===== src/rtl/add_unit_arbiter_pkg.sv =====
// Shared definitions for the add_unit_arbiter slice.
//   OPW       : operand width of the shared adder
//   RESW      : result width (operand width plus carry-out)
//   DEF_NREQ  : default number of requesters
//   DEF_TAGW  : default destination tag width
//   carry_out : rebuilds the adder carry-out from the top operand bits and
//               the top sum bit, so the adder itself only needs a 16-bit sum.
package add_unit_arbiter_pkg;

    localparam int OPW      = 16;
    localparam int RESW     = 17;
    localparam int DEF_NREQ = 4;
    localparam int DEF_TAGW = 4;

    // Both MSBs set always carries. With exactly one MSB set, the sum bit is
    // the inverse of the carry into bit 15, and that carry is also the
    // carry-out.
    function automatic logic carry_out(input logic a15, input logic b15, input logic s15);
        return (a15 & b15) | ((a15 ^ b15) & ~s15);
    endfunction

endpackage


===== src/rtl/add_unit_arbiter_cla.sv =====
// 16-bit carry-lookahead adder (no carry-in; carry-out is rebuilt by the caller).
// Ports:
//   a   in  16  operand A
//   b   in  16  operand B
//   sum out 16  (a + b) mod 2^16
// Built from 4-bit lookahead groups. Each group's carry-in comes from the
// previous group's generate/propagate terms.
module add_unit_arbiter_cla
    import add_unit_arbiter_pkg::*;
(
    input  logic [OPW-1:0] a,
    input  logic [OPW-1:0] b,
    output logic [OPW-1:0] sum
);

    localparam int GRPW = 4;
    localparam int NGRP = OPW / GRPW;

    logic [OPW-1:0]  g;
    logic [OPW-1:0]  p;
    logic [OPW-1:0]  c;
    logic [NGRP-1:0] grp_cin;

    assign g = a & b;
    assign p = a ^ b;
    assign grp_cin[0] = 1'b0;

    generate
        for (genvar gi = 0; gi < NGRP; gi++) begin : g_grp
            localparam int B = gi * GRPW;

            // Bit carries inside the group, fully expanded from the group carry-in.
            assign c[B]     = grp_cin[gi];
            assign c[B + 1] = g[B] | (p[B] & grp_cin[gi]);
            assign c[B + 2] = g[B + 1] | (p[B + 1] & g[B])
                            | (p[B + 1] & p[B] & grp_cin[gi]);
            assign c[B + 3] = g[B + 2] | (p[B + 2] & g[B + 1])
                            | (p[B + 2] & p[B + 1] & g[B])
                            | (p[B + 2] & p[B + 1] & p[B] & grp_cin[gi]);

            // The last group's carry-out is not needed here.
            if (gi < NGRP - 1) begin : g_next
                logic grp_g;
                logic grp_p;
                assign grp_g = g[B + 3] | (p[B + 3] & g[B + 2])
                             | (p[B + 3] & p[B + 2] & g[B + 1])
                             | (p[B + 3] & p[B + 2] & p[B + 1] & g[B]);
                assign grp_p = &p[B +: GRPW];
                assign grp_cin[gi + 1] = grp_g | (grp_p & grp_cin[gi]);
            end
        end
    endgenerate

    assign sum = p ^ c;

endmodule


===== src/rtl/add_unit_arbiter.sv =====
// Round-robin arbiter in front of one shared 16-bit adder, with a two-stage
// pipeline: an issue register, then a result register.
// Ports:
//   clk, rst   clock; synchronous active-high reset
//   req_valid  [NREQ]       per-requester request
//   req_ready  [NREQ]       one-hot grant (a transfer is valid & ready)
//   req_a/b    [NREQ*16]    operands, requester i at [16i+15:16i]
//   req_tag    [NREQ*TAGW]  destination tags, same packing
//   res_valid/res_ready     result handshake
//   res_sum    [17]         a+b, bit 16 is the carry-out
//   res_tag    [TAGW]       tag of the result
//   res_src    [SRCW]       index of the issuing requester
//   busy                    either pipeline stage occupied
module add_unit_arbiter
    import add_unit_arbiter_pkg::*;
#(
    parameter int NREQ = DEF_NREQ,
    parameter int TAGW = DEF_TAGW,
    parameter int SRCW = 2
) (
    input  logic                 clk,
    input  logic                 rst,
    input  logic [NREQ-1:0]      req_valid,
    output logic [NREQ-1:0]      req_ready,
    input  logic [NREQ*OPW-1:0]  req_a,
    input  logic [NREQ*OPW-1:0]  req_b,
    input  logic [NREQ*TAGW-1:0] req_tag,
    output logic                 res_valid,
    input  logic                 res_ready,
    output logic [RESW-1:0]      res_sum,
    output logic [TAGW-1:0]      res_tag,
    output logic [SRCW-1:0]      res_src,
    output logic                 busy
);

    // Unpacked views of the packed request buses.
    logic [OPW-1:0]  a_arr   [NREQ];
    logic [OPW-1:0]  b_arr   [NREQ];
    logic [TAGW-1:0] tag_arr [NREQ];

    generate
        for (genvar gi = 0; gi < NREQ; gi++) begin : g_unpack
            assign a_arr[gi]   = req_a[gi*OPW +: OPW];
            assign b_arr[gi]   = req_b[gi*OPW +: OPW];
            assign tag_arr[gi] = req_tag[gi*TAGW +: TAGW];
        end
    endgenerate

    // Pipeline state
    logic [SRCW-1:0] ptr_reg;
    logic [SRCW-1:0] ptr_next;
    logic            s1_valid_reg;
    logic [OPW-1:0]  s1_a_reg;
    logic [OPW-1:0]  s1_b_reg;
    logic [TAGW-1:0] s1_tag_reg;
    logic [SRCW-1:0] s1_src_reg;
    logic            res_valid_reg;
    logic [RESW-1:0] res_sum_reg;
    logic [TAGW-1:0] res_tag_reg;
    logic [SRCW-1:0] res_src_reg;

    // Flow control
    logic stall2;
    logic adv1;
    logic can_issue;

    assign stall2    = res_valid_reg & ~res_ready;
    assign adv1      = s1_valid_reg & ~stall2;
    assign can_issue = ~s1_valid_reg | adv1;

    // Round-robin search. Two lowest-index searches are done in one pass:
    // one over requests at or above the pointer, and one over all requests.
    // The first search wins if it finds anything. Otherwise the second
    // search gives the wrap-around choice.
    logic            hi_found;
    logic            lo_found;
    logic [SRCW-1:0] hi_idx;
    logic [SRCW-1:0] lo_idx;
    logic [SRCW-1:0] gnt_idx;
    logic            gnt_valid;

    always_comb begin
        hi_found = 1'b0;
        lo_found = 1'b0;
        hi_idx   = '0;
        lo_idx   = '0;
        for (int i = NREQ - 1; i >= 0; i--) begin
            if (req_valid[i]) begin
                lo_found = 1'b1;
                lo_idx   = SRCW'(i);
                if (SRCW'(i) >= ptr_reg) begin
                    hi_found = 1'b1;
                    hi_idx   = SRCW'(i);
                end
            end
        end
    end

    assign gnt_idx   = hi_found ? hi_idx : lo_idx;
    // A grant is only ever given to a valid requester, so a grant is a transfer.
    assign gnt_valid = (hi_found | lo_found) & can_issue & ~rst;

    always_comb begin
        req_ready = '0;
        if (gnt_valid) begin
            req_ready[gnt_idx] = 1'b1;
        end
    end

    always_comb begin
        ptr_next = ptr_reg;
        if (gnt_valid) begin
            ptr_next = (gnt_idx == SRCW'(NREQ - 1)) ? '0 : gnt_idx + 1'b1;
        end
    end

    // Shared adder between the stages.
    logic [OPW-1:0]  cla_sum;
    logic [RESW-1:0] sum_full;

    add_unit_arbiter_cla u_cla (
        .a   (s1_a_reg),
        .b   (s1_b_reg),
        .sum (cla_sum)
    );

    assign sum_full = {carry_out(s1_a_reg[OPW-1], s1_b_reg[OPW-1], cla_sum[OPW-1]), cla_sum};

    always_ff @(posedge clk) begin
        if (rst) begin
            ptr_reg       <= '0;
            s1_valid_reg  <= 1'b0;
            s1_a_reg      <= '0;
            s1_b_reg      <= '0;
            s1_tag_reg    <= '0;
            s1_src_reg    <= '0;
            res_valid_reg <= 1'b0;
            res_sum_reg   <= '0;
            res_tag_reg   <= '0;
            res_src_reg   <= '0;
        end else begin
            ptr_reg <= ptr_next;

            if (gnt_valid) begin
                s1_valid_reg <= 1'b1;
                s1_a_reg     <= a_arr[gnt_idx];
                s1_b_reg     <= b_arr[gnt_idx];
                s1_tag_reg   <= tag_arr[gnt_idx];
                s1_src_reg   <= gnt_idx;
            end else if (adv1) begin
                s1_valid_reg <= 1'b0;
            end

            // Stage-2 data only changes on adv1, so it holds while stalled.
            if (adv1) begin
                res_valid_reg <= 1'b1;
                res_sum_reg   <= sum_full;
                res_tag_reg   <= s1_tag_reg;
                res_src_reg   <= s1_src_reg;
            end else if (res_valid_reg & res_ready) begin
                res_valid_reg <= 1'b0;
            end
        end
    end

    assign res_valid = res_valid_reg;
    assign res_sum   = res_sum_reg;
    assign res_tag   = res_tag_reg;
    assign res_src   = res_src_reg;
    assign busy      = s1_valid_reg | res_valid_reg;

endmodule


===== config.mk =====
export PLATFORM = asap7
export DESIGN_NAME = add_unit_arbiter
export DESIGN_NICKNAME = d
export VERILOG_FILES = /design/src/rtl/add_unit_arbiter_pkg.sv /design/src/rtl/add_unit_arbiter_cla.sv /design/src/rtl/add_unit_arbiter.sv
export SDC_FILE = /design/constraint.sdc
export NUM_CORES = 1
export LEC_CHECK = 0
export BUFFER_PORTS_ARGS = -buffer_cell BUFx2_ASAP7_75t_R
export CAP_MARGIN = 40
export CELL_PAD_IN_SITES_DETAIL_PLACEMENT = 0
export CELL_PAD_IN_SITES_GLOBAL_PLACEMENT = 1
export CORE_MARGIN = 0.75
export CORE_UTILIZATION = 37
export CORNER = TC
export CTS_CLUSTER_SIZE = 30
export DETAILED_ROUTE_END_ITERATION = 10
export HOLD_SLACK_MARGIN = 6.0
export PLACE_DENSITY = 0.75
export SLEW_MARGIN = 20
export SYNTH_ARGS = -nofsm -noshare
export SYNTH_HDL_FRONTEND = slang
export SYNTH_HIERARCHICAL = 1
export SYNTH_MINIMUM_KEEP_SIZE = 0
export SYNTH_SLANG_ARGS = --single-unit

===== constraint.sdc =====
# times in ps, capacitances in fF
create_clock -name clk -period 497 [get_ports clk]
set_clock_uncertainty 15 [all_clocks]
set_input_delay 49.7 -clock clk [delete_from_list [all_inputs] [get_ports clk]]
set_output_delay 49.7 -clock clk [all_outputs]
set_load 0.5 [all_outputs]

==> results of run 1 <==
-- kinds of logic (layout without fill, tap and decap cells) --
family	after synthesis	after routing	share of synthesized area, %
AOI/OAI and AO/OA	268	268	44.6
adders and majority gates	13	13	2.54
xor gates and xnor gates	25	25	5.13
and+or+nand+nor	102	102	12.2
buffers and inverters	151	346	11.5
DFF	65	65	24.1
-- worst max-delay path, stage by stage, from the launching register on --
cell      delay (ps)
DFFHQNx1          85
AO21x1            77
INVx1             18
AO221x2           62
NOR2x2            53
BUFx2             34
-- worst max path at each step --
stage	from	to	slack (ps)	cells past startpoint
after floorplan	s1_b_reg[4]	res_sum[16]	142	10
final	ptr_reg[0]	req_ready[3]	35	5
after global placement	req_valid[2]	req_ready[3]	110	6
after global routing	ptr_reg[0]	req_ready[3]	15	5
after detailed placement	ptr_reg[0]	req_ready[3]	105	5
after CTS	ptr_reg[0]	req_ready[3]	33	5
-- repair_timing --
action | in CTS | in global routing
hold endpoints to repair | 25 | 0
hold buffers | 50 | 0
gates resized for setup | 0 | 0
setup buffers | 0 | 0
-- power by group through the flow --
stage          clock [W]  combinational (W)  sequential (W)
2_1_floorplan          0           0.000355        0.000222
3_3_place_gp           0           0.000403        0.000227
3_5_place_dp           0           0.000407        0.000228
4_1_cts        0.0000989           0.000424        0.000222
5_1_grt         0.000104           0.000445        0.000223
6_report       0.0000982           0.000425        0.000221
-- layer usage --
| metal | routed length [µm] | vias up | GRT usage [%] | part of all wire [%] |
|---|---|---|---|---|
| M7 | 0 | - | 0 | 0 |
| M6 | 0 | 0 | 0 | 0 |
| M5 | 116 | 2 | 3.82 | 5.5 |
| M4 | 168 | 132 | 2.57 | 7.9 |
| M3 | 1010 | 452 | 19.2 | 48 |
| M2 | 826 | 3610 | 22.0 | 39 |
| M1 | - | 2649 | - | - |
-- area by class of cell --
class / count / area share (%)
multi-input combinational: 408 / 52.9
timing repair buffer: 241 / 18.5
sequential: 65 / 19.8
clock buffer: 14 / 1.43
tap: 106 / 3.22
inverter: 91 / 4.17
-- per-stage QoR --
step	util [%]	instance area [µm²]	worst slack, ps	hold WS [ps]
floorplan	-	78.7	142	43.9
CTS	46.1	95.9	32.9	10.7
finish	46.1	95.9	34.6	13.2
global placement	43.7	90.8	110	51.4
global route	46.1	95.9	15.4	9.13
detailed placement	43.7	90.8	105	50.4
-- layout by cell type, fill, tap and decap left out, types with 2 or more instances in the layout --
cell,instances
XNOR2x2,4
NAND2x1,10
BUFx4,9
AO211x2,2
BUFx2,232
BUFx3,12
OAI21x1,5
OR4x1,5
AND2x2,11
BUFx4f,2
AO21x1,25
AO221x1,2
OA21x2,32
AND3x1,9
AO32x1,12
OA211x2,106
INVx1,90
AOI211x1,54
OA31x2,11
OR2x2,4
AOI21x1,11
AO22x1,2
DFFHQNx1,65
NOR2x1,22
OR3x1,33
MAJx2,9
XOR2x2,19
FAx1,4
==> flow_metrics.tcl, run 1 <==
set metrics [dict create \
    cts-root-buf "BUFx4" \
    gp_congestion 0.577 \
    place_hpwl_um 1670 \
    r2r-start "ptr_reg[0]" \
    rows 53 \
    io_pins 180 \
    drc 0 \
    worstPathRequired_ps 432 \
    coreArea_um2 208 \
    run_status "finished, final reports clean" \
    synth-main-ff-cell "DFFHQNx1" \
    totalWireLength_um 2120 \
    cp-end-kind "output pin" \
    syn_inst 624 \
    nets 971 \
    rsz0062_at_grt "no" \
    cap_violations 0 \
    power_w 0.000744 \
    htreeDepth 3 \
    yosysTopAreaCell "DFFHQNx1" \
    cts.sink_count 65 \
    yosysSeqAreaShare_pct 24.1 \
    seqPwrFrac_pct 29.7 \
    worstRegToRegCells 6 \
    timing.fmax_ghz 2.16 \
    cts_buffer_depth 2 \
    sw_frac_of_total_pct 36.6 \
    n_fill_cell 1105 \
    place.port_buffers 179 \
    syn_nets 779 \
    die_w_um 16.1 \
    synth_top_area_share_pct 24.1 \
    overflow 0 \
    largest_reg_flops 17 \
    ys_types 46 \
    first_pass_iters 4 \
    reg2reg_to "s1_a_reg[8]" \
    start_util_pct 37.9 \
    antenna_cells 0 \
    syn_avg_cell_area_um2 0.126 \
    yosys-top-cells-area "DFFHQNx1, OA211x2, AOI211x1, INVx1, BUFx2" \
    setup_tns_ps 0 \
    clkPwrFrac_pct 13.2 \
    async_flop_share_pct 0 \
    wl_per_cell_um 2.30 \
    final_cells 925 \
    synthToLayoutAreaGrowth_pct 21.8 \
    p_int_w 0.000472 \
    fin_crit_ps 462 \
    ant_nets 0 \
    criticalPathCategory "reg2out" \
    finalSetupViolCount 0 \
    finalCritPeriodShare_pct 93.0 \
    ir_drop_mv 1.91 \
    grt_pass1_vias 6612 \
    r2r_slack_ps 88 \
    power_density_mw_per_mm2 7760 \
    netSwitchingPower_w 0.000272 \
    tightest_slew_ps 196 \
    tritoncts "built" \
    p_comb_share_pct 57.1 \
    start_kind "flop" \
    drive_gt1_share_pct 56.5 \
    die_area_um2 259 \
    drv_slew 0 \
    syn_area_um2 78.7 \
    numCtsBuffers 9 \
    timing_hold_violations_final 0 \
    drtIter0Drc 215 \
    worstPathMaxFanout 18 \
    min_from "req_a[5]" \
    grt_usage_pct 9.77 \
    grt_pass1_wl_um 3240 \
    multi_input_area_um2 50.7 \
    clk_latency_ps 63 \
    slew_headroom_pct 38.8 \
    leakage_nw 72.2 \
    viasPerCell 7.40 \
    seq_area_um2 19.0 \
    path_clk_slew_ps 21 \
    holdPathEnd "s1_a_reg[5]" \
    die_h_um 16.1 \
    ys_top_cells_by_count "OA211x2, INVx1, DFFHQNx1, AOI211x1, BUFx2" \
    hold_class "in2reg" \
    grt_max_degree 52 \
    vias 6845 \
    critPathArrivalTime_ps 398 \
    synth_most_common_cell "OA211x2" \
    hold_depth 4 \
    ys_ff_latch 65 \
    placedCellCount 861 \
    yosys_warnings 33 \
]
(Power assumes the default switching activity.)
==> inputs of run 2 (changes only) <==
==> constraint.sdc (replaced) <==
# times in ps, capacitances in fF
create_clock -name clk -period 440 [get_ports clk]
set_clock_uncertainty 15 [all_clocks]
set_input_delay 44 -clock clk [delete_from_list [all_inputs] [get_ports clk]]
set_output_delay 44 -clock clk [all_outputs]
set_load 0.5 [all_outputs]
==> run 2 against run 1 <==
Worst setup slack got worse by 15 ps. Via count increased by 0.89%. Die area unchanged. Combinational power increased by 14%. Critical endpoint is now req_ready[2]. Largest power group unchanged.
==> flow_metrics.tcl, run 2 (synthesis results as in run 1) <==
set metrics [dict create \
    cp-end-kind "output pin" \
    io_pins 180 \
    synthToLayoutAreaGrowth_pct 24.3 \
    worstPathRequired_ps 381 \
    grt_pass1_wl_um 3250 \
    criticalPathCategory "reg2out" \
    setup_tns_ps 0 \
    grt_max_degree 51 \
    n_fill_cell 1117 \
    antenna_cells 0 \
    m2_length_um 796 \
    ant_nets 0 \
    m4_length_um 165 \
    m3WireLength_um 1030 \
    htreeDepth 3 \
    die_area_um2 259 \
    fin_crit_ps 420 \
    timing_hold_violations_final 0 \
    final_cell_mix "BUFx2, OA211x2, INVx1, DFFHQNx1, AOI211x1" \
    max_stage_delay_ps 83 \
    worstPathMaxFanout 17 \
    critPathArrivalTime_ps 361 \
    place_hpwl_um 1680 \
    final_common_cell "BUFx2" \
    path_clk_slew_ps 23 \
    placed_area_um2 91.1 \
    first_pass_iters 4 \
    coreArea_um2 208 \
    viasPerCell 7.32 \
    gp_congestion 0.587 \
    tightest_slew_ps 206 \
    final_area_um2 97.8 \
    fin_util_pct 47.1 \
    drive_gt1_share_pct 57.5 \
    cts_resized 0 \
    overflow 0 \
    grt_usage_pct 9.76 \
    start_util_pct 37.9 \
    rsz0062_at_grt "no" \
    crit_chain "AO21x1 > NAND2x1 > OAI21x1 > BUFx3 > NOR2x1 > BUFx2" \
    die_w_um 16.1 \
    largest_reg_flops 17 \
    cts-root-buf "BUFx4" \
    run_status "finished, final reports clean" \
    fin_ws_ps 19.7 \
    cts_buffer_depth 2 \
    power_density_mw_per_mm2 9000 \
    nets 988 \
    timing.fmax_ghz 2.38 \
    dp_slack_ps 66.3 \
    numCtsBuffers 9 \
    hold_class "in2reg" \
    slew_headroom_pct 35.5 \
    worstRegToRegCells 7 \
    rows 53 \
    finalSetupViolCount 0 \
    place.port_buffers 179 \
    start_kind "flop" \
    cap_violations 0 \
    cpMaxStageDelayCell "DFFHQNx1" \
    clk_latency_ps 63 \
    finalCritPeriodShare_pct 95.5 \
    hold_depth 4 \
    tritoncts "built" \
    die_h_um 16.1 \
    totalWireLength_um 2100 \
    grt_pass1_vias 6733 \
    drv_slew 0 \
    drc 0 \
    drtIter0Drc 179 \
    ir_drop_mv 2.52 \
    leakage_nw 74.6 \
    wl_per_cell_um 2.23 \
    cts.sink_count 65 \
    vias 6906 \
]
-- run 2: metrics by stage --
| stage | instances | total power [W] | hold slack, ps |
|---|---|---|---|
| after detailed placement | 863 | 0.000720 | 50.0 |
| after global placement | 863 | 0.000714 | 48.3 |
| after CTS | 941 | 0.000880 | 6.01 |
| final | 943 | 0.000881 | 7.56 |
| after floorplan | 624 | 0.000652 | 38.9 |
| after global routing | 943 | 0.000912 | 6.78 |
-- run 2: worst paths after layout --
kind,from,end,slack (ps)
worst max-delay path,ptr_reg[0],req_ready[2],20
worst max register to register,ptr_reg[1],s1_a_reg[2],50
worst min register to register,s1_src_reg[1],s1_src_reg[1],50
worst min-delay path,req_a[11],s1_a_reg[11],8
-- run 2: per-layer routing --
layer,GRT usage [%],share of wire (%)
M2,21.3,38
M3,19.9,49
M4,2.81,7.9
M5,3.40,5.3
M6,0,0
M7,0,0
-- run 2: worst max-delay path, delay by kind of cell (launching register included) --
kind / cells / cell delay, ps
AOI/OAI and AO/OA: 2 / 71
buffers and inverters: 2 / 65
DFF: 1 / 83
and+or+nand+nor: 2 / 70
-- run 2: what timing repair did --
action / in CTS / in global routing
hold buffers: 63 / 2
endpoints found under the hold margin: 25 / 2
setup buffers: 0 / 0
-- run 2: power by group --
part           leakage, nW  total [W]  switching (W)  internal [W]
Clock                 2.58   0.000145      0.0000617     0.0000832
Sequential            14.8   0.000250      0.0000188      0.000231
Combinational         57.2   0.000486       0.000233      0.000253
Total                 74.6   0.000881       0.000314      0.000566
-- run 2: cell type report --
| class | instances | area [µm²] | area share (%) |
|---|---|---|---|
| sequential | 65 | 19.0 | 19.4 |
| timing repair buffer | 258 | 19.1 | 19.5 |
| inverter | 91 | 3.99 | 4.08 |
| multi-input combinational | 408 | 50.7 | 51.8 |
| tap | 106 | 3.09 | 3.16 |
| clock buffer | 15 | 1.98 | 2.03 |
